$ cat config.mk
export PLATFORM = ihp-sg13g2
export DESIGN_NAME = window3x3_gen
export DESIGN_NICKNAME = d
export VERILOG_FILES = /design/src/rtl/window3x3_gen.sv
export SDC_FILE = /design/constraint.sdc
export NUM_CORES = 1
export LEC_CHECK = 0
export BUFFER_PORTS_ARGS = -buffer_cell sg13g2_buf_2
export CAP_MARGIN = 40
export CORE_AREA = 20 20 412 415
export CTS_CLUSTER_DIAMETER = 80
export DETAILED_ROUTE_END_ITERATION = 7
export DIE_AREA = 0 0 432 435
export PLACE_DENSITY_LB_ADDON = 0.3
export SLEW_MARGIN = 20
export SYNTH_ARGS = -nofsm -noshare
export SYNTH_HDL_FRONTEND = slang
export SYNTH_SLANG_ARGS = --single-unit
$ cat constraint.sdc
create_clock -name clk -period 2.51 [get_ports clk]
set_clock_uncertainty 0.15 [all_clocks]
set_input_delay 0.251 -clock clk [delete_from_list [all_inputs] [get_ports clk]]
set_output_delay 0.251 -clock clk [all_outputs]
set_load 0.05 [all_outputs]
$ cat src/rtl/window3x3_gen.sv
// window3x3_gen: 3x3 sliding-window generator over a raster pixel stream using two line buffers.
// Ports: clk; rst (async, active low); in_valid/in_pix raster input, no backpressure;
//   op1..op9 registered 3x3 window, row-major (op1 top-left, op9 bottom-right);
//   out_valid one-cycle pulse when op1..op9 hold a complete window (1 cycle after the accepting edge);
//   frame_done (only when WINDOW_FRAME_DONE_EN is defined) pulses with the window whose op9 is p(H-1,W-1).
module window3x3_gen #(
  parameter int N = 8,
  parameter int W = 64,
  parameter int H = 64
) (
  input  logic         clk,
  input  logic         rst,
  input  logic         in_valid,
  input  logic [N-1:0] in_pix,
  output logic [N-1:0] op1,
  output logic [N-1:0] op2,
  output logic [N-1:0] op3,
  output logic [N-1:0] op4,
  output logic [N-1:0] op5,
  output logic [N-1:0] op6,
  output logic [N-1:0] op7,
  output logic [N-1:0] op8,
  output logic [N-1:0] op9,
`ifdef WINDOW_FRAME_DONE_EN
  output logic         frame_done,
`endif
  output logic         out_valid
);
  localparam int CW = $clog2(W);
  localparam int RW = $clog2(H);
  logic [CW-1:0] col;
  logic [RW-1:0] row;
  logic [N-1:0] lb1 [W];
  logic [N-1:0] lb2 [W];
  logic [N-1:0] w [9];
  logic [N-1:0] o [9];
  logic [N-1:0] nw [9];
  logic last_col, last_row, win_ok;
  always_comb begin
    last_col = col == CW'(W - 1);
    last_row = row == RW'(H - 1);
    win_ok   = row >= RW'(2) && col >= CW'(2);
    nw[0] = w[1];
    nw[1] = w[2];
    nw[2] = lb2[col];
    nw[3] = w[4];
    nw[4] = w[5];
    nw[5] = lb1[col];
    nw[6] = w[7];
    nw[7] = w[8];
    nw[8] = in_pix;
  end
  // Line buffers are never reset: rows 0 and 1 of each frame are gated off, so stale data never reaches a window.
  always_ff @(posedge clk) begin
    if (in_valid) begin
      lb2[col] <= lb1[col];
      lb1[col] <= in_pix;
    end
  end
  always_ff @(posedge clk or negedge rst) begin
    if (!rst) begin
      col       <= '0;
      row       <= '0;
      out_valid <= 1'b0;
      for (int i = 0; i < 9; i++) begin
        w[i] <= '0;
        o[i] <= '0;
      end
    end else begin
      out_valid <= in_valid && win_ok;
      if (in_valid) begin
        col <= last_col ? '0 : col + CW'(1);
        row <= last_col ? (last_row ? '0 : row + RW'(1)) : row;
        w   <= nw;
        if (win_ok) o <= nw;
      end
    end
  end
`ifdef WINDOW_FRAME_DONE_EN
  always_ff @(posedge clk or negedge rst) begin
    if (!rst) frame_done <= 1'b0;
    else      frame_done <= in_valid && last_col && last_row;
  end
`endif
  assign op1 = o[0];
  assign op2 = o[1];
  assign op3 = o[2];
  assign op4 = o[3];
  assign op5 = o[4];
  assign op6 = o[5];
  assign op7 = o[6];
  assign op8 = o[7];
  assign op9 = o[8];
endmodule
==> results of run 1 <==
==> logic make-up after synthesis <==
group,after synthesis
multiplexers,981
AND/OR/NAND/NOR,901
XOR/XNOR,10
flip-flops,1157
other,1
buffers and inverters,509
AO/OA/AOI/OAI,894
==> registers in the layout, indices dropped and copies added, names as in the netlist, 8 cells and up <==
signal,count
nw,48
op2,8
op3,8
op8,8
lb2,512
op9,8
op6,8
op1,8
op7,8
lb1,512
op4,8
op5,8
==> worst register-to-register path: cells and delay by family, from the launching register on <==
family	cells	stage delay, ns
buf+inv	5	0.81
flops	1	0.30
simple gates	3	0.53
compound gates	3	0.58
==> layer usage <==
metal / vias up / wire [um] / track usage [%]
Metal5: - / 716 / 0.04287
Metal4: 64 / 15870 / 1.302
Metal3: 1734 / 96380 / 23.27
Metal2: 18856 / 109300 / 36.41
Metal1: 18881 / - / -
==> power groups by stage <==
stage | combinational (W) | clock (W) | sequential (W)
after floorplan | 0.0142 | 0 | 0.0347
after global placement | 0.0181 | 0 | 0.0353
after detailed placement | 0.0185 | 0 | 0.0355
after CTS | 0.0189 | 0.0181 | 0.0354
after global routing | 0.0204 | 0.0187 | 0.0358
final | 0.0193 | 0.0181 | 0.0355
==> area by class of cell <==
cell class / count / area (um^2) / share of cell area, %
Clock buffer: 212 / 9616 / 8.156
Clock inverter: 1 / 5.443 / 0.004617
Inverter: 15 / 94.35 / 0.08002
Multi-Input combinational cell: 2786 / 35260 / 29.91
Sequential cell: 1157 / 56680 / 48.07
Tie cell: 1024 / 7432 / 6.303
Timing Repair Buffer: 898 / 8818 / 7.479
==> final timing paths <==
kind	startpoint	end	slack, ns	depth (start not counted)
worst max register to register	col[1]	lb2[58][5]	-0.002	11
min in group asynchronous	rst	op7[5]	0.30	2
worst min register to register	lb2[36][4]	lb2[36][4]	0.13	2
worst min-delay path	in_valid	nw[39]	0.06	3
worst max-delay path	col[1]	lb2[58][5]	-0.002	11
max in group asynchronous	rst	row[1]	1.17	5
==> layout by cell type, fill, tap and decap left out, drive strengths merged <==
master       synthesis  final
and2                34     34
a21o                 6      6
a22oi              174    174
nand4                6      6
and4                 1      1
mux4                83     83
dfrbpq            1157   1157
and3                 9      9
nor3                10     10
or4                  1      1
tiehi                1   1024
inv                 15     16
nand2              236    236
dlygate4sd3          0      7
buf                494   1103
xor2                 3      3
nor2b               16     16
nand2b              38     38
mux2               898    898
or2                 14     14
nor4                 8      8
nand3               16     16
nor2               512    512
a21oi              456    456
o21ai              231    231
xnor2                7      7
a221oi              27     27
==> repair_timing <==
item | 4_1_cts | 5_1_grt
pin swaps | 2 | 5
hold buffers | 7 | 0
endpoints found under the hold margin | 20 | 0
setup endpoints to repair | 16 | 91
resized for setup | 0 | 9
setup buffers | 3 | 1
==> through the flow <==
stage / total power, W / hold WS [ns]
floorplan: 0.04894 / 0.1101
global placement: 0.05340 / 0.1198
detailed placement: 0.05399 / 0.1256
CTS: 0.07232 / 0.002688
global route: 0.07491 / 0.02063
finish: 0.07288 / 0.06263
==> out/qor.csv, run 1 <==
metric,value,unit
leak pwr,3133,nW
H-tree levels,5,
Vias/cell,6.489,
die height,435,um
Worst Path Required,2.62,ns
worst path cell trace,"buf_2, nor2b_2, buf_2, buf_1, a22oi_1, a21oi_1, nor3_2, and2_1, buf_4, buf_1, a21oi_1",
slew margin rel.,80.96,%
initial antenna violation count,1,
main combinational cell family by area after synthesis,multiplexers,
CP startpoint kind,flip-flop,
worst path bufs/invs,5,
vias in the first global route,39506,
dominant cell type by area after synthesis,dfrbpq_1,
Yosys warning total,1,
Initial Util,65.04,%
CTS buffer count,196,
CTS sink cnt,1157,
peak per-stage delay on the critical path,0.32,ns
kind of critical path,reg -> reg,
FMAX,398.1,MHz
WL final,222.3,mm
DRC viols,0,
gpl congestion,0.5045,
"Clk Latency, worst-skew pair",0.41,ns
"Distinct cells, synth",39,
final worst slack,-0.002127,ns
post-layout instance area,0.1179,mm^2
failing checks,"max-fanout violations, negative setup slack",
largest net degree at the start of global routing,17,
"top cells by area, synth","dfrbpq_1 (57%), mux2_1 (16%), a21oi_1 (4.1%), nor2_1 (3.7%), mux4_1 (3.2%)",
post-synthesis xor/xnor area fraction,0.1463,%
maximum VDD drop,10.49,mV
Hold Fails Final Rpt,0,
top_reg_cell synth,dfrbpq_1,
top-area cell type share of the netlist area,57.15,%
Core Box Area,0.1525,mm^2
routed vias,39535,
final net count,6089,
final setup fails,1,
Synth Register Bits,1157,
# diodes,0,
final non-filler cell total,6093,
clock transition at the registers of the reported paths,0.03,ns
Final min period,2.512,ns
row count,103,
post-synthesis simple-gate area fraction,7.052,%
Filler cells,5485,
port bufs,83,
Clk network pwr share,24.9,%
Power Density,618.2,mW/mm^2
mapped cell area,0.09919,mm^2
post-synthesis compound-gate area fraction,8.714,%
max-fanout violation count,1,
Die ar.,0.1879,mm^2
setup tns final,-0.002127,ns
first-pass GRT wire length,322.7,mm
CTS Root Cell,buf_16,
final period utilization,100.1,%
max-cap viol count,0,
most instantiated library cell after synthesis,dfrbpq_1,
sequential power share,48.7,%
CTS tree,done,
status,"finished, violations left",
placed cell areas,0.1081,mm^2
Die Wd,432,um
layout overhead on the synthesized area,18.87,%
WL/cell,36.48,um
combinational power share,26.5,%
worst slew pin tran,0.4774,ns
Avg Synthesized Cell Area,22.27,um^2
mux cell area share after synthesis,19.62,%
placed cell count,5869,
gr usage total,14.89,%
NetSw,0.01858,W
HP Class,in -> reg,
Pint,0.05430,W
Tapcell Cnt,0,
Boundary Pins,84,
Final Util,77.32,%
DRT iter0 DRCs,2934,
CTS Buffer Depth,4,
critical path's top delay family,buffers and inverters,
CP endpoint kind,flip-flop,
GRT overflow,0,
gate count after technology mapping,4453,
post-synthesis sequential area ratio,57.15,%
slowest CP cell,a21oi_1,
crit path DAT,2.62,ns
Sw Ratio,25.49,%
commonest cells in the netlist,"dfrbpq_1 (1,157), mux2_1 (898), nor2_1 (510)",
First-pass DRT Iterations,5,
DP Worst Slack,0.006283,ns
CP max FO,8,
post-route ant nets,0,
layout cell share with drive strength beyond 1,10.78,%
DP HPWL,163.2,mm
max-slew violations,0,
(Power assumes the default switching activity.)
==> run 2: changes to the inputs <==
--- a/config.mk
+++ b/config.mk
@@ -7,11 +7,12 @@
 export LEC_CHECK = 0
 export BUFFER_PORTS_ARGS = -buffer_cell sg13g2_buf_2
 export CAP_MARGIN = 40
-export CORE_AREA = 20 20 412 415
+export CORE_AREA = 20 20 421 424
 export CTS_CLUSTER_DIAMETER = 80
 export DETAILED_ROUTE_END_ITERATION = 7
-export DIE_AREA = 0 0 432 435
+export DIE_AREA = 0 0 441 444
 export PLACE_DENSITY_LB_ADDON = 0.3
+export REMOVE_ABC_BUFFERS = 1
 export SLEW_MARGIN = 20
 export SYNTH_ARGS = -nofsm -noshare
 export SYNTH_HDL_FRONTEND = slang
==> constraint.sdc (replaced) <==
create_clock -name clk -period 2.71 [get_ports clk]
set_clock_uncertainty 0.15 [all_clocks]
set_input_delay 0.271 -clock clk [delete_from_list [all_inputs] [get_ports clk]]
set_output_delay 0.271 -clock clk [all_outputs]
set_load 0.05 [all_outputs]
==> out/qor.csv, run 2 (synthesis results as in run 1) <==
metric,value,unit,change
final setup fails,0,,was 1
row count,106,,was 103
FMAX,383.2,MHz,was 398.1 MHz
clock transition at the registers of the reported paths,0.02,ns,was 0.03 ns
Final Util,72.71,%,was 77.32%
CP startpoint kind,flip-flop,,unchanged
max-fanout violation count,1,,unchanged
Vias/cell,6.411,,was 6.489
First-pass DRT Iterations,5,,unchanged
kind of critical path,reg -> reg,,unchanged
CTS tree,done,,unchanged
DRC viols,0,,unchanged
final non-filler cell total,6056,,"was 6,093"
max-cap viol count,0,,unchanged
WL/cell,35.58,um,was 36.48 um
final net count,6051,,"was 6,089"
WL final,215.5,mm,was 222.3 mm
status,"finished, violations left",,unchanged
Tapcell Cnt,0,,unchanged
post-route ant nets,0,,unchanged
Boundary Pins,84,,unchanged
most frequent cells in the layout,"dfrbpq_1 (1,156), tiehi (1,024), mux2_1 (898), nor2_1 (510), buf_1 (508)",,"was dfrbpq_1 (1,157), tiehi (1,024), mux2_1 (897), nor2_1 (508), buf_1 (484)"
gr usage total,13.92,%,was 14.89%
Final min period,2.610,ns,was 2.512 ns
DRT iter0 DRCs,2640,,"was 2,934"
gpl congestion,0.5023,,was 0.5045
Hold WS,0.06997,ns,was 0.06263 ns
Die ar.,0.1958,mm^2,was 0.1879 mm^2
"Clk Latency, worst-skew pair",0.42,ns,was 0.41 ns
DP HPWL,162.1,mm,was 163.2 mm
CTS sink cnt,1157,,unchanged
"most common cell after layout, fill and taps aside",dfrbpq_1,,unchanged
RSZ-0062 raised after global routing,false,,
final period utilization,96.30,%,was 100.1%
vias in the first global route,39101,,was 39.51k
Die Wd,441,um,was 432 um
failing checks,max-fanout violations,,"was max-fanout violations, negative setup slack"
Hold Fails Final Rpt,0,,unchanged
layout overhead on the synthesized area,17.72,%,was 18.87%
CTS Buffer Depth,4,,unchanged
port bufs,83,,unchanged
first-pass GRT wire length,313.4,mm,was 322.7 mm
worst slew pin tran,0.5605,ns,was 0.4774 ns
H-tree levels,5,,unchanged
leak pwr,3642,nW,was 3133 nW
max-slew violations,0,,unchanged
HP Class,in -> reg,,unchanged
largest net degree at the start of global routing,17,,unchanged
GRT overflow,0,,unchanged
CTS buffer count,195,,was 196
Power Density,569.3,mW/mm^2,was 618.2 mW/mm^2
maximum VDD drop,21.59,mV,was 10.49 mV
crit path DAT,2.74,ns,was 2.62 ns
slew margin rel.,77.64,%,was 80.96%
CP max FO,8,,unchanged
placed cell count,5833,,"was 5,869"
worst reg2reg setup slack,0.10,ns,was -0.002 ns
CTS Root Cell,buf_16,,unchanged
Worst Path Required,2.84,ns,was 2.62 ns
CP endpoint kind,flip-flop,,unchanged
Core Box Area,0.1606,mm^2,was 0.1525 mm^2
initial antenna violation count,1,,unchanged
layout cell share with drive strength beyond 1,9.843,%,was 10.78%
routed vias,38826,,was 39.54k
die height,444,um,was 435 um
Initial Util,61.76,%,was 65.04%
[run 2: final timing paths]
| kind | endpoint | from | depth (start not counted) |
|---|---|---|---|
| max in group asynchronous | col[1] | rst | 5 |
| worst min-delay path | lb1[55][7] | in_pix[7] | 2 |
| worst max-delay path | lb2[58][2] | col[2] | 10 |
| worst min register to register | lb2[2][1] | lb2[2][1] | 2 |
| min in group asynchronous | op2[0] | rst | 3 |
| worst max register to register | lb2[58][2] | col[2] | 10 |
[run 2: per-layer routing]
| layer | GRT usage [%] | routed length [um] | up-vias |
|---|---|---|---|
| Metal5 | 0.1652 | 1205 | - |
| Metal4 | 0.8053 | 13020 | 63 |
| Metal3 | 22.30 | 95830 | 1595 |
| Metal2 | 33.58 | 105400 | 18356 |
| Metal1 | - | - | 18812 |
[run 2: cell type report]
class	count	area, um^2
flip-flops and latches	1157	56680
fillers	6373	43830
multi-input cells	2786	35260
clock buffers	210	9526
repair buffers	861	7749
tie cells	1024	7432
inverters	15	96.16
clock inverters	2	16.33
diodes	1	5.443
[run 2: what timing repair did]
action / in CTS / in global routing
setup buffers: 0 / 3
hold endpoints to repair: 25 / 0
pin swaps: 1 / 4
gates resized for setup: 2 / 13
hold buffers: 7 / 0
setup endpoints to repair: 19 / 152
[run 2: power by group]
group	switching (W)	total (W)	internal, W
sequential	0.00202	0.0328	0.0308
combinational	0.00940	0.0170	0.00764
clock	0.00537	0.0166	0.0113
[run 2: per-stage QoR]
step	total power [W]	setup slack [ns]	cell area, um^2	TNS [ns]
after global routing	0.06839	0.01769	116800	0
after detailed placement	0.04935	-0.06920	107000	-0.7905
final	0.06648	0.1003	116800	0
after global placement	0.04888	-0.03924	107000	-0.3907
after floorplan	0.04274	-8.287	99450	-6623.83
after CTS	0.06601	0.02060	116700	0
[run 2: critical path: stages (launching register included)]
cell and delay (ns):
dfrbpq_1 0.26, buf_2 0.20, buf_1 0.16, or2_1 0.33, o21ai_1 0.13, nor3_1 0.29
nor3_1 0.16, nor4_2 0.31, buf_2 0.25, buf_4 0.16, a21oi_1 0.07
==> run 3: changes to the inputs <==
--- a/config.mk
+++ b/config.mk
@@ -12,7 +12,6 @@
 export DETAILED_ROUTE_END_ITERATION = 7
 export DIE_AREA = 0 0 441 444
 export PLACE_DENSITY_LB_ADDON = 0.3
-export REMOVE_ABC_BUFFERS = 1
 export SLEW_MARGIN = 20
 export SYNTH_ARGS = -nofsm -noshare
 export SYNTH_HDL_FRONTEND = slang
==> out/qor.csv, run 3 (synthesis results as in run 1) <==
metric,value,unit,change
# diodes,0,,was 1
Reg2Reg Depth,12,,was 10
Die ar.,0.1958,mm^2,unchanged
row count,106,,unchanged
Power Density,572.7,mW/mm^2,was 569.3 mW/mm^2
layout cell share with drive strength beyond 1,9.641,%,was 9.843%
failing checks,max-fanout violations,,unchanged
Worst R2R Start,col[0],,was col[2]
most frequent cells in the layout,"dfrbpq_1 (1,156), tiehi (1,024), mux2_1 (898), nor2_1 (509), buf_1 (504)",,"was dfrbpq_1 (1,156), tiehi (1,024), mux2_1 (898), nor2_1 (510), buf_1 (508)"
largest net degree at the start of global routing,17,,unchanged
RSZ-0062 raised after global routing,false,,unchanged
maximum VDD drop,15.52,mV,was 21.59 mV
kind of critical path,reg -> reg,,unchanged
GRT overflow,0,,unchanged
worst reg2reg setup slack,0.10,ns,about the same
first-pass GRT wire length,316.7,mm,was 313.4 mm
CP endpoint kind,flip-flop,,unchanged
DP HPWL,163.5,mm,was 162.1 mm
crit path DAT,2.74,ns,about the same
post-route ant nets,0,,unchanged
DP Worst Slack,-0.05497,ns,was -0.06920 ns
Core Box Area,0.1606,mm^2,unchanged
hold path depth,2,,unchanged
initial antenna violation count,1,,unchanged
final period utilization,96.25,%,was 96.30%
"most common cell after layout, fill and taps aside",dfrbpq_1,,unchanged
max-fanout violation count,1,,unchanged
First-pass DRT Iterations,7,,was 5
Die Wd,441,um,unchanged
vias in the first global route,38932,,was 39.10k
CTS sink cnt,1157,,unchanged
CTS Root Cell,buf_16,,unchanged
routed vias,38578,,was 38.83k
slew margin rel.,74.99,%,was 77.64%
CTS tree,done,,unchanged
leak pwr,3640,nW,was 3642 nW
placed cell count,5818,,"was 5,833"
Hold Fails Final Rpt,0,,unchanged
Boundary Pins,84,,unchanged
max-slew violations,0,,unchanged
hold_sp,in_pix[5],,was in_pix[7]
clock transition at the registers of the reported paths,0.02,ns,about the same
"Clk Latency, worst-skew pair",0.42,ns,about the same
Vias/cell,6.390,,was 6.411
CP startpoint kind,flip-flop,,unchanged
Critical Path Source,col[0],,was col[2]
H-tree levels,5,,unchanged
gr usage total,14.13,%,was 13.92%
CP max FO,8,,unchanged
WL/cell,36.15,um,was 35.58 um
CTS Buffer Depth,4,,unchanged
Tapcell Cnt,0,,unchanged
max-cap viol count,0,,unchanged
CTS buffer count,195,,unchanged
HP Class,in -> reg,,unchanged
FMAX,383.4,MHz,was 383.2 MHz
final non-filler cell total,6037,,"was 6,056"
WL final,218.2,mm,was 215.5 mm
DRC viols,0,,unchanged
Final min period,2.608,ns,was 2.610 ns
Worst Path Required,2.84,ns,about the same
status,"finished, violations left",,unchanged
layout overhead on the synthesized area,17.68,%,was 17.72%
DRT iter0 DRCs,2916,,"was 2,640"
die height,444,um,unchanged
worst slew pin tran,0.6271,ns,was 0.5605 ns
gpl congestion,0.5093,,was 0.5023
final worst slack,0.1016,ns,was 0.1003 ns
final setup fails,0,,unchanged
Final Util,72.69,%,was 72.71%
setup tns final,0,ns,unchanged
Hold WS,0.04116,ns,was 0.06997 ns
Initial Util,61.76,%,unchanged
Worst R2R End,lb2[29][0],,was lb2[58][2]
end of the critical path,lb2[29][0],,was lb2[58][2]
port bufs,83,,unchanged
final net count,6033,,"was 6,051"
run 3: cell types whose count changed in the layout (fill, tap and decap cells not counted), sizes merged:
cell         previous run  this run
buf                  1064      1047
antennanp               1         0
dlygate4sd3             7         6
run 3: per-layer routing:
metal	global-route usage [%]	routed length (um)	vias up
Metal1	-	-	18758
Metal2	33.95	107400	18285
Metal3	22.58	96070	1485
Metal4	1.025	13750	50
Metal5	0.1548	961	-
run 3: where the power goes:
group          internal [W]  switching, W  total [W]
logic               0.00782       0.00955     0.0174
registers            0.0308       0.00202     0.0328
clock network        0.0113       0.00539     0.0167
run 3: per-stage QoR:
step / total power [W] / area (um^2)
2_1_floorplan: 0.04533 / 106600
3_3_place_gp: 0.04926 / 107100
3_5_place_dp: 0.04972 / 107100
4_1_cts: 0.06641 / 116700
5_1_grt: 0.06882 / 116700
6_report: 0.06685 / 116700
run 3: final cells by class:
type	instances	area, um^2
inverter	15	96.16
clock buffer	210	9526
fill	6407	43860
tie	1024	7432
multi-input combinational	2786	35250
clock inverter	2	18.14
sequential	1157	56680
timing repair buffer	843	7720
run 3: worst min path at each step:
stage            endpoint  slack [ns]
6_report       lb1[14][5]        0.04
5_1_grt        lb1[14][5]       0.006
4_1_cts        lb1[14][5]      0.0008
3_5_place_dp       row[5]        0.12
3_3_place_gp       row[5]        0.12
2_1_floorplan      row[5]        0.11
run 3: critical path, cell delays in order, from the launching register on:
cell and delay, ns:
dfrbpq_2 0.27, buf_8 0.12, buf_2 0.16, buf_1 0.27, mux2_1 0.22, a22oi_1 0.09, nor2_1 0.05, o21ai_1 0.34
buf_1 0.15, and4_1 0.20, buf_2 0.17, buf_1 0.19, a21oi_1 0.10
run 3: repair_timing:
| action | 4_1_cts | 5_1_grt |
|---|---|---|
| hold buffers | 6 | 0 |
| setup endpoints to repair | 3 | 32 |
| pin swaps | 0 | 2 |
| setup buffers | 0 | 1 |
| endpoints found under the hold margin | 18 | 0 |
| cloned | 0 | 0 |
| gates resized for setup | 2 | 4 |
